===== src/rtl/i2c_pkg.sv =====
// i2c_pkg: shared definitions for the byte-level I2C master engine.
//   - i2c_state_t : transaction FSM states
//   - i2c_phase_t : quarter-bit phase (q0..q3)
//   - I2C_ACK / I2C_NACK : SDA level of an acknowledge / not-acknowledge bit
//   - i2c_txn_quarters() : transaction length in SCL quarters
package i2c_pkg;

   typedef enum logic [2:0] {
      ST_IDLE,
      ST_START,
      ST_ADDR,
      ST_ADDR_ACK,
      ST_DATA,
      ST_DATA_ACK,
      ST_STOP
   } i2c_state_t;

   typedef enum logic [1:0] {
      PH_Q0 = 2'd0,   // SCL low, SDA updated
      PH_Q1 = 2'd1,   // SCL released
      PH_Q2 = 2'd2,   // SCL high, SDA sampled at the end
      PH_Q3 = 2'd3    // SCL low
   } i2c_phase_t;

   localparam logic I2C_ACK  = 1'b0;
   localparam logic I2C_NACK = 1'b1;

   localparam int START_QUARTERS = 3;
   localparam int BYTE_QUARTERS  = 36;   // 8 bits + ack, 4 quarters each
   localparam int STOP_QUARTERS  = 4;

   // Full-length (no abort) transaction in quarters; two_bytes selects 1 or 2 data bytes.
   function automatic int i2c_txn_quarters(input logic two_bytes);
      return START_QUARTERS + BYTE_QUARTERS * (two_bytes ? 3 : 2) + STOP_QUARTERS;
   endfunction

endpackage


===== src/rtl/i2c_master_engine_quarter_tick.sv =====
// i2c_quarter_tick: quarter-SCL-period prescaler.
//   clk, rst_n : clock, asynchronous active-low reset
//   restart    : restart the count at the start of a quarter in phase q1
//                (a transaction's START occupies phases q1..q3)
//   stall      : freeze the count (target clock stretching)
//   tick       : one-cycle pulse in the last cycle of each quarter
//   phase      : current quarter phase (advances after each tick)
module i2c_quarter_tick
   import i2c_pkg::*;
#(
   parameter int CLK_DIV = 250
)
(
   input  logic       clk,
   input  logic       rst_n,
   input  logic       restart,
   input  logic       stall,
   output logic       tick,
   output logic [1:0] phase
);

   localparam int CW = (CLK_DIV > 2) ? $clog2(CLK_DIV) : 1;
   localparam logic [CW-1:0] CNT_MAX = CW'(CLK_DIV - 1);

   logic [CW-1:0] cnt_reg;

   assign tick = (cnt_reg == CNT_MAX) && !stall && !restart;

   always_ff @(posedge clk or negedge rst_n) begin
      if (!rst_n) begin
         cnt_reg <= '0;
         phase   <= PH_Q0;
      end else if (restart) begin
         cnt_reg <= '0;
         phase   <= PH_Q1;
      end else if (!stall) begin
         if (cnt_reg == CNT_MAX) begin
            cnt_reg <= '0;
            phase   <= phase + 2'd1;
         end else begin
            cnt_reg <= cnt_reg + 1'b1;
         end
      end
   end

endmodule


===== src/rtl/i2c_master_engine.sv =====
// i2c_master_engine: byte-level I2C master for the DAC control FSM.
// One transaction per I2C_load: START, {addr,r/w}, 1 or 2 data bytes with
// ACK/NACK, STOP. All outputs are registered.
//   CLK_DIV        : system clocks per quarter SCL period (>= 2)
//   clk, rst_n     : clock, asynchronous active-low reset
//   I2Caddr/I2Cdata/I2Cbytes/I2Cr_w/I2C_load : request (latched on load in IDLE)
//   I2CBusy        : transaction in progress
//   I2CDataReady   : one-cycle completion pulse (reads, writes, aborts)
//   I2Crd_data     : read result, I2Cack_err : a NACK was seen
//   scl_in/sda_in  : synchronized pin levels
//   scl_drive_low/sda_drive_low : 1 pulls the open-drain line low
// Optional feature: define I2C_CLOCK_STRETCH_EN to honour target clock
// stretching (counter waits for scl_in=1 in q1 and in the STOP bus-free quarter).
module i2c_master_engine
   import i2c_pkg::*;
#(
   parameter int CLK_DIV = 250
)
(
   input  logic        clk,
   input  logic        rst_n,
   input  logic [6:0]  I2Caddr,
   input  logic [15:0] I2Cdata,
   input  logic        I2Cbytes,
   input  logic        I2Cr_w,
   input  logic        I2C_load,
   output logic        I2CBusy,
   output logic        I2CDataReady,
   output logic [15:0] I2Crd_data,
   output logic        I2Cack_err,
   input  logic        scl_in,
   input  logic        sda_in,
   output logic        scl_drive_low,
   output logic        sda_drive_low
);

   i2c_state_t  state_reg;
   logic [7:0]  shift_reg;
   logic [2:0]  bit_cnt_reg;
   logic        byte_cnt_reg;     // index of the data byte in flight
   logic [15:0] data_reg;
   logic        two_reg;
   logic        rw_reg;
   logic        sample_reg;       // SDA captured at the end of q2

   logic        tick;
   logic        stall;
   logic        restart;
   logic [1:0]  phase_bits;
   i2c_phase_t  phase;
   logic        bit_state;
   logic        last_byte;
   logic [7:0]  first_byte;

   assign phase      = i2c_phase_t'(phase_bits);
   assign restart    = (state_reg == ST_IDLE) && I2C_load;
   assign bit_state  = (state_reg == ST_ADDR) || (state_reg == ST_ADDR_ACK) ||
                       (state_reg == ST_DATA) || (state_reg == ST_DATA_ACK);
   assign last_byte  = (byte_cnt_reg == two_reg);
   assign first_byte = two_reg ? data_reg[15:8] : data_reg[7:0];

`ifdef I2C_CLOCK_STRETCH_EN
   assign stall = !scl_in && ((bit_state && (phase == PH_Q1)) ||
                              ((state_reg == ST_STOP) && (phase == PH_Q3)));
`else
   logic unused_scl_in;
   assign unused_scl_in = scl_in;
   assign stall         = 1'b0;
`endif

   i2c_quarter_tick #(.CLK_DIV(CLK_DIV)) u_tick (
      .clk     (clk),
      .rst_n   (rst_n),
      .restart (restart),
      .stall   (stall),
      .tick    (tick),
      .phase   (phase_bits)
   );

   // Each tick ends the current quarter; the registers below take the values
   // for the quarter that starts next.
   always_ff @(posedge clk or negedge rst_n) begin
      if (!rst_n) begin
         state_reg     <= ST_IDLE;
         shift_reg     <= '0;
         bit_cnt_reg   <= '0;
         byte_cnt_reg  <= 1'b0;
         data_reg      <= '0;
         two_reg       <= 1'b0;
         rw_reg        <= 1'b0;
         sample_reg    <= 1'b0;
         I2CBusy       <= 1'b0;
         I2CDataReady  <= 1'b0;
         I2Crd_data    <= '0;
         I2Cack_err    <= 1'b0;
         scl_drive_low <= 1'b0;
         sda_drive_low <= 1'b0;
      end else begin
         I2CDataReady <= 1'b0;
         if (state_reg == ST_IDLE) begin
            if (I2C_load) begin
               shift_reg     <= {I2Caddr, I2Cr_w};
               data_reg      <= I2Cdata;
               two_reg       <= I2Cbytes;
               rw_reg        <= I2Cr_w;
               I2Cack_err    <= 1'b0;
               I2Crd_data    <= '0;
               I2CBusy       <= 1'b1;
               scl_drive_low <= 1'b0;
               sda_drive_low <= 1'b0;
               state_reg     <= ST_START;
            end
         end else if (tick) begin
            case (state_reg)
               ST_START: begin
                  // q1: bus idle, q2..q3: SDA low with SCL high
                  if (phase == PH_Q1) begin
                     sda_drive_low <= 1'b1;
                  end else if (phase == PH_Q3) begin
                     state_reg     <= ST_ADDR;
                     bit_cnt_reg   <= '0;
                     scl_drive_low <= 1'b1;
                     sda_drive_low <= ~shift_reg[7];
                  end
               end

               ST_ADDR, ST_ADDR_ACK, ST_DATA, ST_DATA_ACK: begin
                  case (phase)
                     PH_Q0: scl_drive_low <= 1'b0;
                     PH_Q2: begin
                        scl_drive_low <= 1'b1;
                        sample_reg    <= sda_in;
                        if ((state_reg == ST_DATA) && rw_reg)
                           shift_reg <= {shift_reg[6:0], sda_in};
                     end
                     PH_Q3: begin
                        case (state_reg)
                           ST_ADDR: begin
                              if (bit_cnt_reg == 3'd7) begin
                                 state_reg     <= ST_ADDR_ACK;
                                 sda_drive_low <= 1'b0;
                              end else begin
                                 bit_cnt_reg   <= bit_cnt_reg + 3'd1;
                                 shift_reg     <= {shift_reg[6:0], 1'b0};
                                 sda_drive_low <= ~shift_reg[6];
                              end
                           end
                           ST_ADDR_ACK: begin
                              if (sample_reg == I2C_NACK) begin
                                 I2Cack_err    <= 1'b1;
                                 state_reg     <= ST_STOP;
                                 sda_drive_low <= 1'b1;
                              end else begin
                                 state_reg    <= ST_DATA;
                                 bit_cnt_reg  <= '0;
                                 byte_cnt_reg <= 1'b0;
                                 if (rw_reg) begin
                                    sda_drive_low <= 1'b0;
                                 end else begin
                                    shift_reg     <= first_byte;
                                    sda_drive_low <= ~first_byte[7];
                                 end
                              end
                           end
                           ST_DATA: begin
                              if (bit_cnt_reg == 3'd7) begin
                                 state_reg <= ST_DATA_ACK;
                                 if (rw_reg) begin
                                    // master ACKs every byte but the last
                                    sda_drive_low <= last_byte ? ~I2C_NACK : ~I2C_ACK;
                                    if (two_reg && !byte_cnt_reg)
                                       I2Crd_data[15:8] <= shift_reg;
                                    else
                                       I2Crd_data[7:0]  <= shift_reg;
                                 end else begin
                                    sda_drive_low <= 1'b0;
                                 end
                              end else begin
                                 bit_cnt_reg <= bit_cnt_reg + 3'd1;
                                 if (!rw_reg) begin
                                    shift_reg     <= {shift_reg[6:0], 1'b0};
                                    sda_drive_low <= ~shift_reg[6];
                                 end
                              end
                           end
                           ST_DATA_ACK: begin
                              if (!rw_reg && (sample_reg == I2C_NACK)) begin
                                 I2Cack_err    <= 1'b1;
                                 state_reg     <= ST_STOP;
                                 sda_drive_low <= 1'b1;
                              end else if (last_byte) begin
                                 state_reg     <= ST_STOP;
                                 sda_drive_low <= 1'b1;
                              end else begin
                                 state_reg    <= ST_DATA;
                                 bit_cnt_reg  <= '0;
                                 byte_cnt_reg <= 1'b1;
                                 if (rw_reg) begin
                                    sda_drive_low <= 1'b0;
                                 end else begin
                                    shift_reg     <= data_reg[7:0];
                                    sda_drive_low <= ~data_reg[7];
                                 end
                              end
                           end
                           default: ;
                        endcase
                     end
                     default: ;
                  endcase
               end

               ST_STOP: begin
                  // q0: SDA low/SCL low, q1: SCL up, q2: SDA up, q3: bus free
                  case (phase)
                     PH_Q0: scl_drive_low <= 1'b0;
                     PH_Q1: sda_drive_low <= 1'b0;
                     PH_Q3: begin
                        state_reg    <= ST_IDLE;
                        I2CBusy      <= 1'b0;
                        I2CDataReady <= 1'b1;
                     end
                     default: ;
                  endcase
               end

               default: state_reg <= ST_IDLE;
            endcase
         end
      end
   end

endmodule


===== config.mk =====
export PLATFORM = ihp-sg13g2
export DESIGN_NAME = i2c_master_engine
export DESIGN_NICKNAME = d
export VERILOG_FILES = /design/src/rtl/i2c_pkg.sv /design/src/rtl/i2c_master_engine_quarter_tick.sv /design/src/rtl/i2c_master_engine.sv
export SDC_FILE = /design/constraint.sdc
export NUM_CORES = 1
export LEC_CHECK = 0
export BUFFER_PORTS_ARGS = -buffer_cell sg13g2_buf_4
export CAP_MARGIN = 15
export CORE_MARGIN = 20
export CORE_UTILIZATION = 45
export CTS_BUF_LIST = sg13g2_buf_16
export DETAILED_ROUTE_END_ITERATION = 8
export GPL_TIMING_DRIVEN = 0
export PLACE_DENSITY = 0.69
export SLEW_MARGIN = 10
export SYNTH_ARGS = -nofsm -noshare
export SYNTH_HDL_FRONTEND = slang
export SYNTH_HIERARCHICAL = 1
export SYNTH_SLANG_ARGS = --single-unit

===== constraint.sdc =====
create_clock -name clk -period 1.8 [get_ports clk]
set_input_delay 0 -clock clk [delete_from_list [all_inputs] [get_ports clk]]
set_output_delay 0 -clock clk [all_outputs]
set_load 0.03 [all_outputs]

### Word-level counts from Yosys, hierarchy flattened

Index checks and enable logic that the tools add are counted.

* RAM bits: 0
* bits in registers: 65
* memories kept: 0
* ROM bits: 0
* bits in latches: 0
* bits of input ports: 30

* $mul: 0
* divide/modulo/power cells: 0
* muxes and demuxes: 98
* magnitude comparators: 0
* shifts and indexed selects: 0
* bitwise logic cells: 5
* $add $sub $neg: 3
* reduce and logical (&&, ||, !) cells: 38
* eq/ne operators: 49

Operators with widths (number)
* 2-to-1 mux 8 bit: 18
* 2-to-1 mux 16 bit: 8
* != test 4 bit (second input constant): 12
* 2-to-1 mux 3 bit: 15
* 2-to-1 mux 1 bit: 40
* != test 3 bit (second input constant): 12
* one-hot mux 8 bit (4 select lines): 1
* AND reduction 8 bit: 4
* nonzero test 2 bit: 11
* one-hot mux 3 bit (3 select lines): 2
* != test 2 bit (second input constant): 8
* one-hot mux 8 bit (2 select lines): 1
* AND reduction 14 bit: 1
* AND reduction 7 bit: 2
* equality test 3 bit (second input constant): 4
* one-hot mux 3 bit (4 select lines): 1
* AND reduction 11 bit: 1
* 2-to-1 mux 2 bit: 5
* AND reduction 9 bit: 1
* adder 8 x 1 -> 8 bit (second input constant): 1
* equality test 8 bit (second input constant): 1
* AND reduction 4 bit: 2
* equality test 3 x 2 -> 1 bit (second input constant): 2
* != test 6 x 5 -> 1 bit (second input constant): 1
* other kinds (24): 39

### Logic depth before layout (Yosys ltp)

Gate-level depths: netlist (run 1).

* depth after elaboration: 10
* gate-level depth with buffers: 12

### By module

Netlist (run 1), hierarchy kept.

By module, submodules not included
* i2c_master_engine: area an instance 5447.9 um^2, times used 1, cells each 313
* i2c_quarter_tick: area an instance 896.3 um^2, times used 1, cells each 50

### Worst setup path before layout (run 1)

Ideal clock, no wire load.

* path type: register -> register
* from: register state_reg[1]
* to: register bit_cnt_reg[1]
* stages on the path, launching flop included: 12
* setup slack: -0.064 ns
* arrival: 1.737 ns
* data required time: 1.673 ns
* buffers on the path: 2
* path through: dfrbpq_1 buf_2 nor3_2 nand2_1 buf_2 inv_1 nor3_1 inv_1 or4_1 or4_1 or2_1 o21ai_1

* cells in the longest elaborated chain, start to end: 5

RTL lines
* start, declared: line i2c_master_engine.sv:37 `i2c_state_t state_reg;`
* start signal, assigned: line i2c_master_engine.sv:84 `state_reg <= ST_IDLE;`
* start signal, assigned: line i2c_master_engine.sv:111 `state_reg <= ST_START;`
* start signal, assigned: line i2c_master_engine.sv:120 `state_reg <= ST_ADDR;`
* zero test 3 bit: line i2c_master_engine.sv:56 `assign restart = (state_reg == ST_IDLE) && I2C_load;`
* logical AND 1 bit: line i2c_master_engine.sv:56
* net restart: line i2c_master_engine.sv:48 `logic restart;`
* zero test 1 bit: line i2c_master_engine_quarter_tick.sv:27 `assign tick = (cnt_reg == CNT_MAX) && !stall && !restart;`
* logical AND 1 bit: line i2c_master_engine_quarter_tick.sv:27
* net tick: line i2c_master_engine.sv:46 `logic tick;`
* AND reduction 11 bit (no line)
* end signal, assigned: line i2c_master_engine.sv:143 `bit_cnt_reg <= bit_cnt_reg + 3'd1;`
* end signal, assigned: line i2c_master_engine.sv:179 `bit_cnt_reg <= bit_cnt_reg + 3'd1;`
* end, declared: line i2c_master_engine.sv:39 `logic [2:0] bit_cnt_reg;`

The timed path passes the listed nets, and every way through them passes these cells. The select of a mux whose other input is x is not followed.
A chain may end at the register's enable or synchronous reset.

### Worst setup path in the final report (run 1)

* from: register state_reg[2]
* to: register I2Crd_data[6]

* cells in the longest elaborated chain, start to end: 6

RTL lines
* zero test 3 bit: line i2c_master_engine.sv:56
* logical AND 1 bit: line i2c_master_engine.sv:56
* net restart: line i2c_master_engine.sv:48
* zero test 1 bit: line i2c_master_engine_quarter_tick.sv:27
* logical AND 1 bit: line i2c_master_engine_quarter_tick.sv:27
* net tick: line i2c_master_engine.sv:46
* nonzero test 2 bit (no line)
* AND reduction 8 bit (no line)
* end signal, assigned: line i2c_master_engine.sv:174 `I2Crd_data[7:0] <= shift_reg;`
* end, declared: line i2c_master_engine.sv:29 `output logic [15:0] I2Crd_data,`

The timed path passes the listed nets, and every way through them passes these cells.

==> flow_summary_export.csv, run 1 <==
group,metric,value,unit
floorplanning,core_area,13400,um^2
place,dp.cells,442,
synthesis,synthDistinctLibCells,35,
floorplanning,num_tap_cells,0,
timing,tightestPinTransition,0.299,ns
power_and_ir_drop,power.density,493,nW/um^2
grt,grt_pass1_vias,3300,
setup_path,worstPathArrival,1.77,ns
routing,routed_wl,13600,um
power_and_ir_drop,p_leak,373,nW
setup_path,critPathRequiredTime,1.88,ns
floorplanning,io_pins,51,
synthesis,synth_area,6340,um^2
clock_network,clk_pin_slew,0.02,ns
synthesis,synth_top_area_share,50.2,%
grt,grt_use_total,7.45,%
final_layout,n_fill_cell,664,
floorplanning,die-area,25200,um^2
timing,slew_headroom,88.1,%
worst_hold_path,worstHoldPathType,"primary input to register",
timing,drv_fanout,1,
synthesis,synth_area_leader_cell,"dfrbpq_1",
clock_network,htreeDepth,4,
clock_network,clock-root-buffer,"buf_16",
timing,finalClockSkew,0.00654,ns
grt,antenna_found_initial,0,
timing,finalCritPeriodShare,94.0,%
routing,ant_nets,0,
place,dpl_cell_area,7280,um^2
clock_network,cts_max_path_buffers,2,
power_and_ir_drop,p_total,4.25,mW
timing,fin_setup_tns,0,ns
setup_path,reg2reg_depth,15,
routing,wl_metal4,790,um
final_layout,instances_no_fill,505,
outcome,status,"finished with violations",
timing,fmax,591,MHz
grt,grt_overflow,0,
timing,setup_viol,0,
setup_path,worst_setup_path_start_kind,"register",
outcome,violations,"fanout limit",
power_and_ir_drop,ir_worst_vdd,5.79,mV
setup_path,timing.critical_path.to,"I2Crd_data[6]",
final_layout,final_core_util,64.2,%
final_layout,syn2layout_area_growth,36.0,%
setup_path,timing.rr.start,"state_reg[2]",
setup_path,crit_type,"register to register",
routing,drc,0,
worst_hold_path,min_path_cells,4,
final_layout,n_antenna_cell,0,
clock_network,numClockSinks,65,
timing,drv_slew,0,
routing,metal3_wirelength,5850,um
setup_path,rrSetupSlack,0.11,ns
job,drv_cap,0,
floorplanning,initial_core_util,47.2,%
setup_path,endpoint_kind,"register",
routing,vias,3236,
setup_path,critPathMaxFanout,8,
routing,drtIter0Drc,194,
floorplanning,fp-row-count,30,
setup_path,cp-startpoint,"state_reg[2]",
synthesis,ys_ff_latch,65,
floorplanning,die_w,159,um
grt,grt_max_degree,17,
timing,hold_viol_final,0,
floorplanning,dieHeight,159,um
routing,via_per_inst,6.41,
clock_network,cts_tree,"built",
place,port_buffers,49,
grt,grt_pass1_wl,21700,um
routing,routedWlPerCell,27.0,um
routing,dr.pass1.iters,5,
routing,metal2Wirelength,6940,um
synthesis,avgSynthCellArea,17.5,um^2
synthesis,yosysSeqAreaShare,50.2,%
final_layout,nNetsFinal,522,
synthesis,ys.flop_type,"dfrbpq_1",
place,place_hpwl,9900,um
synthesis,synth_cells,363,
clock_network,cts_buffers,17,
timing,period_needed,1.69,ns
synthesis,ys_warn_count,4,
setup_path,reg2reg_to,"I2Crd_data[6]",
final_layout,stdcell_area,8630,um^2
final_layout,drive_gt1_share,19.4,%
place,gp_congestion,0.517,
synthesis,synth_common_cells,"dfrbpq_1, o21ai_1, nand2_1",
clock_network,clk_latency,0.21,ns
synthesis,synth.most_common_cell,"dfrbpq_1",
synthesis,synthTopCellsByArea,"dfrbpq_1, mux2_1, o21ai_1, nand2_1, a22oi_1",
how the worst min path moves through the flow:
stage	start	endpoint	slack [ns]
final	I2Caddr[2]	shift_reg[3]	0.11
after global routing	I2Caddr[2]	shift_reg[3]	0.12
after CTS	I2Caddr[6]	shift_reg[7]	0.09
after detailed placement	I2Cdata[15]	data_reg[15]	0.19
after global placement	I2Cdata[0]	data_reg[0]	0.19
after floorplan	rst_n	I2CBusy	0.1
area by class of cell:
cell class	instances	area, um^2	area share [%]
Buffer	18	241	2.80
Clock buffer	17	771	8.93
Clock inverter	15	81.6	0.946
Inverter	14	83.5	0.967
Multi-Input combinational cell	264	2870	33.2
Sequential cell	65	3190	36.9
Tie cell	3	21.8	0.252
Timing Repair Buffer	109	1380	16.0
cells in the final DEF (no fill, tap or decap), drive strengths merged:
cell	count
nor4	2
nor2b	8
mux2	38
xor2	7
or3	3
dfrbpq	65
tielo	3
a22oi	19
nand3b	4
nor2	16
dlygate4sd3	19
nand3	6
nor3	12
and4	1
buf	125
inv	29
o21ai	48
a21oi	14
nand2b	13
xnor2	4
and3	3
or4	2
nand2	39
and2	7
a21o	1
or2	5
a221oi	4
nand4	8
metal layers:
| layer | up-vias | share of wire, % | global-route usage (%) |
|---|---|---|---|
| Metal5 | - | 0.37 | 0 |
| Metal2 | 1472 | 51 | 19.1 |
| Metal1 | 1615 | - | - |
| Metal3 | 140 | 43 | 11.6 |
| Metal4 | 9 | 5.8 | 0.0536 |
what timing repair did:
item                                    in CTS  in global routing
hold endpoints to repair                    19                  0
hold buffers                                19                  0
setup buffers                                9                  4
pin swaps                                    4                  4
endpoints found under the setup margin      43                 30
gates resized for setup                     15                  7
critical path, cell delays in order (launching register included):
cell	delay [ns]
dfrbpq_2	0.19
buf_16	0.08
buf_8	0.08
nor3_2	0.11
nand2_2	0.10
buf_8	0.10
buf_8	0.09
inv_4	0.04
nor3_2	0.06
mux2_2	0.18
o21ai_1	0.06
buf_4	0.14
buf_2	0.10
buf_4	0.12
nand2_1	0.07
o21ai_1	0.04
cell families (layout without fill, tap and decap cells):
family | count (synthesis) | count (layout) | synth area share, %
other cells | 1 | 3 | 0.114
mux | 38 | 38 | 10.9
simple gates | 129 | 129 | 18.2
buf+inv | 33 | 173 | 4.83
flops | 65 | 65 | 50.2
xor+xnor | 11 | 11 | 2.52
compound gates | 86 | 86 | 13.3
power by group:
group          total [mW]  switching [mW]  internal (mW)
registers            2.11          0.0541           2.06
clock network        1.93           0.546           1.38
logic               0.210          0.0859          0.124
total                4.25           0.686           3.57
through the flow:
stage                     setup WS, ns  hold slack [ns]
after floorplan                 0.0426           0.0970
after global routing           -0.0132            0.121
after CTS                      0.00591           0.0947
final                            0.108            0.112
after global placement          -0.364            0.194
after detailed placement        -0.826            0.195
(Power assumes the default switching activity.)
==> inputs of run 2 (changes only) <==
--- a/config.mk
+++ b/config.mk
@@ -12,7 +12,7 @@
 export CTS_BUF_LIST = sg13g2_buf_16
 export DETAILED_ROUTE_END_ITERATION = 8
 export GPL_TIMING_DRIVEN = 0
-export PLACE_DENSITY = 0.69
+export PLACE_DENSITY = 0.66
 export SLEW_MARGIN = 10
 export SYNTH_ARGS = -nofsm -noshare
 export SYNTH_HDL_FRONTEND = slang
==> constraint.sdc (replaced) <==
create_clock -name clk -period 1.6 [get_ports clk]
set_input_delay 0 -clock clk [delete_from_list [all_inputs] [get_ports clk]]
set_output_delay 0 -clock clk [all_outputs]
set_load 0.03 [all_outputs]
==> flow_summary_export.csv, run 2 (same netlist as run 1, synthesis figures left out) <==
group,metric,value,unit
setup_path,critPathMaxFanout,6,
power_and_ir_drop,p_sw,781,uW
worst_hold_path,worstHoldPathType,"primary input to register",
routing,ant_nets,0,
setup_path,crit_type,"register to register",
power_and_ir_drop,p_comb_share,5.0,%
place,place_hpwl,9820,um
routing,drtIter0Drc,215,
grt,grt_use_total,7.38,%
setup_path,worstPathArrival,1.62,ns
setup_path,reg2reg_to,"bit_cnt_reg[2]",
grt,grt_overflow,0,
power_and_ir_drop,swShare,16.3,%
routing,routedWlPerCell,26.7,um
grt,metal3_usage,11.3,%
routing,routed_wl,13700,um
timing,drv_fanout,1,
floorplanning,initial_core_util,47.2,%
final_layout,stdcell_area,8710,um^2
routing,vias,3242,
grt,grt_pass1_wl,21100,um
grt,grtUsagemetal4,0.196,%
timing,fmax,657,MHz
power_and_ir_drop,seqPwrFrac,49.6,%
power_and_ir_drop,ir_worst_vdd,6.37,mV
timing,slew_headroom,88.3,%
final_layout,drive_gt1_share,19.6,%
power_and_ir_drop,clockPowerShare,45.4,%
timing,finalCritPeriodShare,95.1,%
place,dpl_cell_area,7300,um^2
floorplanning,io_pins,51,
routing,dr.pass1.iters,4,
timing,setup_viol,0,
timing,hold_viol_final,0,
clock_network,numClockSinks,65,
setup_path,rrSetupSlack,0.08,ns
worst_hold_path,min_path_cells,4,
power_and_ir_drop,power.density,551,nW/um^2
grt,gr-usage-metal2,19.0,%
floorplanning,num_tap_cells,0,
clock_network,clk_pin_slew,0.02,ns
routing,via_per_inst,6.31,
power_and_ir_drop,internal_power,4.01,mW
timing,period_needed,1.52,ns
timing,finalClockSkew,0.00891,ns
floorplanning,fp-row-count,30,
power_and_ir_drop,p_leak,371,nW
timing,tightestPinTransition,0.294,ns
clock_network,htreeDepth,4,
setup_path,reg2reg_depth,10,
final_layout,syn2layout_area_growth,37.2,%
worst_hold_path,min_to,"shift_reg[5]",
worst_hold_path,hp-start,"I2Caddr[4]",
job,drv_cap,0,
place,gp_congestion,0.513,
final_layout,n_antenna_cell,0,
outcome,status,"finished with violations",
final_layout,layout_commonest_cell,"dfrbpq_1",
outcome,violations,"fanout limit",
clock_network,clock-root-buffer,"buf_16",
place,port_buffers,49,
setup_path,endpoint_kind,"register",
grt,antenna_found_initial,0,
floorplanning,dieHeight,159,um
clock_network,cts_tree,"built",
timing,fin_setup_tns,0,ns
grt,grt_max_degree,17,
setup_path,timing.rr.start,"u_tick/cnt_reg[5]",
timing,drv_slew,0,
final_layout,nNetsFinal,531,
setup_path,critPathRequiredTime,1.70,ns
final_layout,final_cell_mix,"dfrbpq_1, buf_4, o21ai_1",
grt,grt_busiest_layer,"Metal2",
clock_network,cts_buffers,17,
clock_network,clk_latency,0.21,ns
floorplanning,core_area,13400,um^2
clock_network,cts_max_path_buffers,2,
setup_path,worst_setup_path_start_kind,"register",
floorplanning,die-area,25200,um^2
grt,grt_pass1_vias,3295,
routing,drc,0,
floorplanning,die_w,159,um
==> run 2: repair_timing <==
action | 4_1_cts | 5_1_grt
setup endpoints to repair | 55 | 27
pin swaps | 7 | 8
hold endpoints to repair | 19 | 0
gates resized for setup | 22 | 6
hold buffers | 19 | 0
setup buffers | 11 | 13
==> run 2: power groups by stage <==
stage,Combinational (mW),Clock (mW),Sequential (mW)
detailed placement,0.209,0,2.39
global placement,0.193,0,2.39
global route,0.267,2.27,2.39
CTS,0.238,2.21,2.38
floorplan,0.119,0,2.38
finish,0.242,2.18,2.38
==> run 2: worst max-delay path: stages, from the launching register on <==
cell	delay, ns
dfrbpq_1	0.20
and4_1	0.19
nand4_1	0.12
nor3_2	0.14
buf_8	0.11
inv_4	0.04
or4_1	0.20
or4_1	0.18
buf_2	0.09
o21ai_1	0.09
o21ai_1	0.05
==> run 2: metal layers <==
metal | vias up | wire, um
Metal4 | 3 | 588
Metal2 | 1479 | 7310
Metal5 | - | 24
Metal3 | 121 | 5780
Metal1 | 1639 | -
==> run 2: final cells by class <==
class	instances	area, um^2
timing repair buffer	120	1510
clock buffer	17	771
inverter	14	87.1
buffer	16	181
fill	645	4740
clock inverter	15	81.6
sequential	65	3190
tie	3	21.8
multi-input combinational	264	2870
==> run 2: worst max-delay path by stage <==
stage	slack, ns	cells past startpoint	to	start
floorplan	0.01	11	bit_cnt_reg[1]	state_reg[1]
finish	0.08	10	bit_cnt_reg[2]	u_tick/cnt_reg[5]
detailed placement	-0.94	15	I2Crd_data[10]	state_reg[2]
CTS	0.006	13	bit_cnt_reg[2]	state_reg[1]
global route	-0.004	8	shift_reg[0]	state_reg[0]
global placement	-0.38	12	I2Crd_data[2]	state_reg[1]
==> run 2: through the flow <==
| step | hold WS (ns) | setup WS [ns] | instances | util, % | total power, mW |
|---|---|---|---|---|---|
| final | 0.109 | 0.0780 | 514 | 64.8 | 4.80 |
| after global routing | 0.111 | -0.00400 | 514 | 64.8 | 4.93 |
| after CTS | 0.0889 | 0.00574 | 501 | 63.8 | 4.82 |
| after detailed placement | 0.195 | -0.944 | 442 | 54.3 | 2.60 |
| after global placement | 0.194 | -0.376 | 414 | 52.8 | 2.58 |
| after floorplan | 0.0970 | 0.0120 | 365 | - | 2.50 |
==> inputs of run 3 (changes only) <==
--- a/config.mk
+++ b/config.mk
@@ -12,9 +12,8 @@
 export CTS_BUF_LIST = sg13g2_buf_16
 export DETAILED_ROUTE_END_ITERATION = 8
 export GPL_TIMING_DRIVEN = 0
-export PLACE_DENSITY = 0.66
+export PLACE_DENSITY = 0.7
 export SLEW_MARGIN = 10
 export SYNTH_ARGS = -nofsm -noshare
 export SYNTH_HDL_FRONTEND = slang
-export SYNTH_HIERARCHICAL = 1
 export SYNTH_SLANG_ARGS = --single-unit
==> flow_summary_export.csv, run 3 <==
group,metric,value,unit
power_and_ir_drop,p_sw,1.01,mW
synthesis,synth_fp_nets,425,
power_and_ir_drop,p_leak,412,nW
place,gp_congestion,0.517,
grt,grt_max_degree,17,
outcome,violations,"fanout limit",
floorplanning,io_pins,51,
grt,grt_pass1_wl,22300,um
routing,vias,3337,
timing,period_needed,1.58,ns
power_and_ir_drop,ir_worst_vdd,14.3,mV
synthesis,synth_area_leader_cell,"dfrbpq_1",
floorplanning,initial_core_util,47.2,%
final_layout,final_core_util,62.5,%
timing,fin_ws,0.0181,ns
timing,rsz0062_at_grt,"false",
synthesis,yosysSeqAreaShare,47.3,%
setup_path,path_common_cell,"buf_2",
synthesis,synth.most_common_cell,"dfrbpq_1",
clock_network,cts_max_path_buffers,2,
floorplanning,num_tap_cells,0,
routing,dr.pass1.iters,5,
setup_path,critPathMaxFanout,8,
grt,grt_pass1_vias,3477,
floorplanning,fp-row-count,31,
floorplanning,core_area,14300,um^2
clock_network,clock-root-buffer,"buf_16",
synthesis,synth_cells,395,
place,dp.cells,478,
worst_hold_path,worstHoldPathType,"primary input to register",
timing,slew_headroom,81.4,%
routing,routed_wl,14100,um
synthesis,synth_area,6740,um^2
setup_path,endpoint_kind,"register",
clock_network,clk_pin_slew,0.02,ns
setup_path,timing.rr.start,"u_tick.phase[1]",
place,port_buffers,49,
power_and_ir_drop,swShare,18.8,%
grt,antenna_found_initial,0,
timing,hold_viol_final,0,
floorplanning,die_w,162,um
synthesis,ys.flop_type,"dfrbpq_1",
clock_network,cts_buffers,17,
power_and_ir_drop,clockPowerShare,40.3,%
final_layout,nNetsFinal,550,
timing,setup_viol,0,
synthesis,synth_top_area_share,47.3,%
floorplanning,dieHeight,162,um
place,place_hpwl,10400,um
grt,grtUsagemetal4,0.191,%
clock_network,numClockSinks,65,
power_and_ir_drop,internal_power,4.35,mW
setup_path,worst_setup_path_start_kind,"register",
grt,grt_busiest_layer,"Metal2",
synthesis,ys_warn_count,1,
timing,drv_fanout,1,
setup_path,reg2reg_to,"I2Crd_data[2]",
worst_hold_path,hp-start,"I2C_load",
routing,ant_nets,0,
synthesis,synth_common_cells,"dfrbpq_1, mux2_1, o21ai_1",
synthesis,synthTopCellsByArea,"dfrbpq_1, mux2_1, o21ai_1, a21o_1, a21oi_1",
grt,grt_overflow,0,
setup_path,reg2reg_depth,11,
timing,finalCritPeriodShare,98.9,%
setup_path,worstPathArrival,1.68,ns
final_layout,layout_commonest_cell,"dfrbpq_1",
routing,drtIter0Drc,225,
setup_path,crit_chain,"buf_2 > buf_2 > and2_1 > buf_1 > nand4_1 > o21ai_1 > buf_4 > buf_8 > buf_2 > a21oi_1 > a21o_1",
timing,hold_slack,0.0644,ns
clock_network,htreeDepth,4,
final_layout,syn2layout_area_growth,32.5,%
worst_hold_path,min_to,"I2CBusy",
clock_network,clk_latency,0.22,ns
setup_path,cp_slowest_stage_delay,0.17,ns
floorplanning,die-area,26400,um^2
synthesis,avgSynthCellArea,17.1,um^2
outcome,status,"finished with violations",
power_and_ir_drop,power.density,600,nW/um^2
power_and_ir_drop,p_total,5.35,mW
grt,metal3_usage,11.6,%
setup_path,critPathRequiredTime,1.70,ns
timing,drv_slew,0,
synthesis,ys_ff_latch,65,
power_and_ir_drop,seqPwrFrac,48.3,%
final_layout,n_fill_cell,695,
setup_path,crit_type,"register to register",
timing,tightestPinTransition,0.466,ns
worst_hold_path,min_path_cells,4,
routing,routedWlPerCell,26.5,um
final_layout,final_cell_mix,"dfrbpq_1, buf_4, buf_1",
timing,finalClockSkew,0.0237,ns
final_layout,instances_no_fill,533,
timing,fmax,632,MHz
grt,gr-usage-metal2,18.9,%
synthesis,synthDistinctLibCells,32,
final_layout,drive_gt1_share,19.5,%
job,drv_cap,0,
grt,grt_use_total,7.44,%
final_layout,n_antenna_cell,0,
power_and_ir_drop,p_comb_share,11.4,%
setup_path,rrSetupSlack,0.02,ns
place,dpl_worst_slack,-0.0810,ns
setup_path,cpMaxStageDelayCell,"dfrbpq_1",
clock_network,cts_tree,"built",
routing,drc,0,
routing,via_per_inst,6.26,
==> run 3: cell count changes in the layout (fill, tap and decap cells not counted), moves of 8 or more <==
cell      previous run  this run
a21o_1               1        23
a21oi_1             12        29
buf_2               11        20
inv_1               27        40
nand2_1             37        16
nand2b_1            13         5
o21ai_1             48        33
==> run 3: power by group through the flow <==
stage	logic, mW	clock network, mW	registers, mW
2_1_floorplan	0.334	0	2.61
3_3_place_gp	0.540	0	2.60
3_5_place_dp	0.572	0	2.60
4_1_cts	0.607	2.19	2.59
5_1_grt	0.666	2.27	2.61
6_report	0.611	2.16	2.58
==> run 3: layer usage <==
layer	wire length (um)	share of wire (%)	vias up
Metal5	0	0	-
Metal4	551	3.9	0
Metal3	6250	44	102
Metal2	7330	52	1537
Metal1	-	-	1698
==> run 3: how the worst max path moves through the flow <==
stage                       from        endpoint  slack [ns]  depth (start not counted)
2_1_floorplan  u_tick.cnt_reg[3]    shift_reg[6]        0.42                          6
3_3_place_gp   u_tick.cnt_reg[1]  I2Crd_data[12]        0.13                          6
3_5_place_dp     u_tick.phase[1]   I2Crd_data[2]       -0.08                         11
4_1_cts             state_reg[1]   I2Crd_data[2]       0.001                         10
5_1_grt             state_reg[2]  I2Crd_data[12]       0.003                          9
6_report         u_tick.phase[1]   I2Crd_data[2]        0.02                         11
==> run 3: cell type report <==
cell class	count	area, um^2	share of cell area [%]
Buffer	34	328	3.68
Inverter	25	136	1.52
Clock inverter	15	81.6	0.915
Multi-Input combinational cell	271	3110	34.8
Sequential cell	65	3180	35.7
Clock buffer	17	771	8.64
Timing Repair Buffer	106	1320	14.8
==> run 3: stage by stage <==
stage               cell area, um^2  setup TNS, ns
floorplan                      6740              0
global route                   8930              0
finish                         8930              0
global placement               7450              0
CTS                            8870              0
detailed placement             7690         -0.552
==> run 3: timing repair <==
action / CTS / global route
endpoints found under the hold margin: 19 / 0
pin swaps: 2 / 3
endpoints found under the setup margin: 17 / 41
setup buffers: 0 / 4
gates resized for setup: 5 / 9
hold buffers: 19 / 0
==> run 3: cell families after synthesis <==
group | share of synthesized area (%)
buffers and inverters | 6.81
AO/OA/AOI/OAI | 15.9
AND/OR/NAND/NOR | 15.5
flip-flops | 47.3
multiplexers | 11.6
XOR/XNOR | 3.02
==> run 3: critical path, delay by kind of cell (launching register included) <==
family	cells	cell delay [ns]
buf+inv	6	0.67
compound gates	3	0.39
simple gates	2	0.25
flops	1	0.17
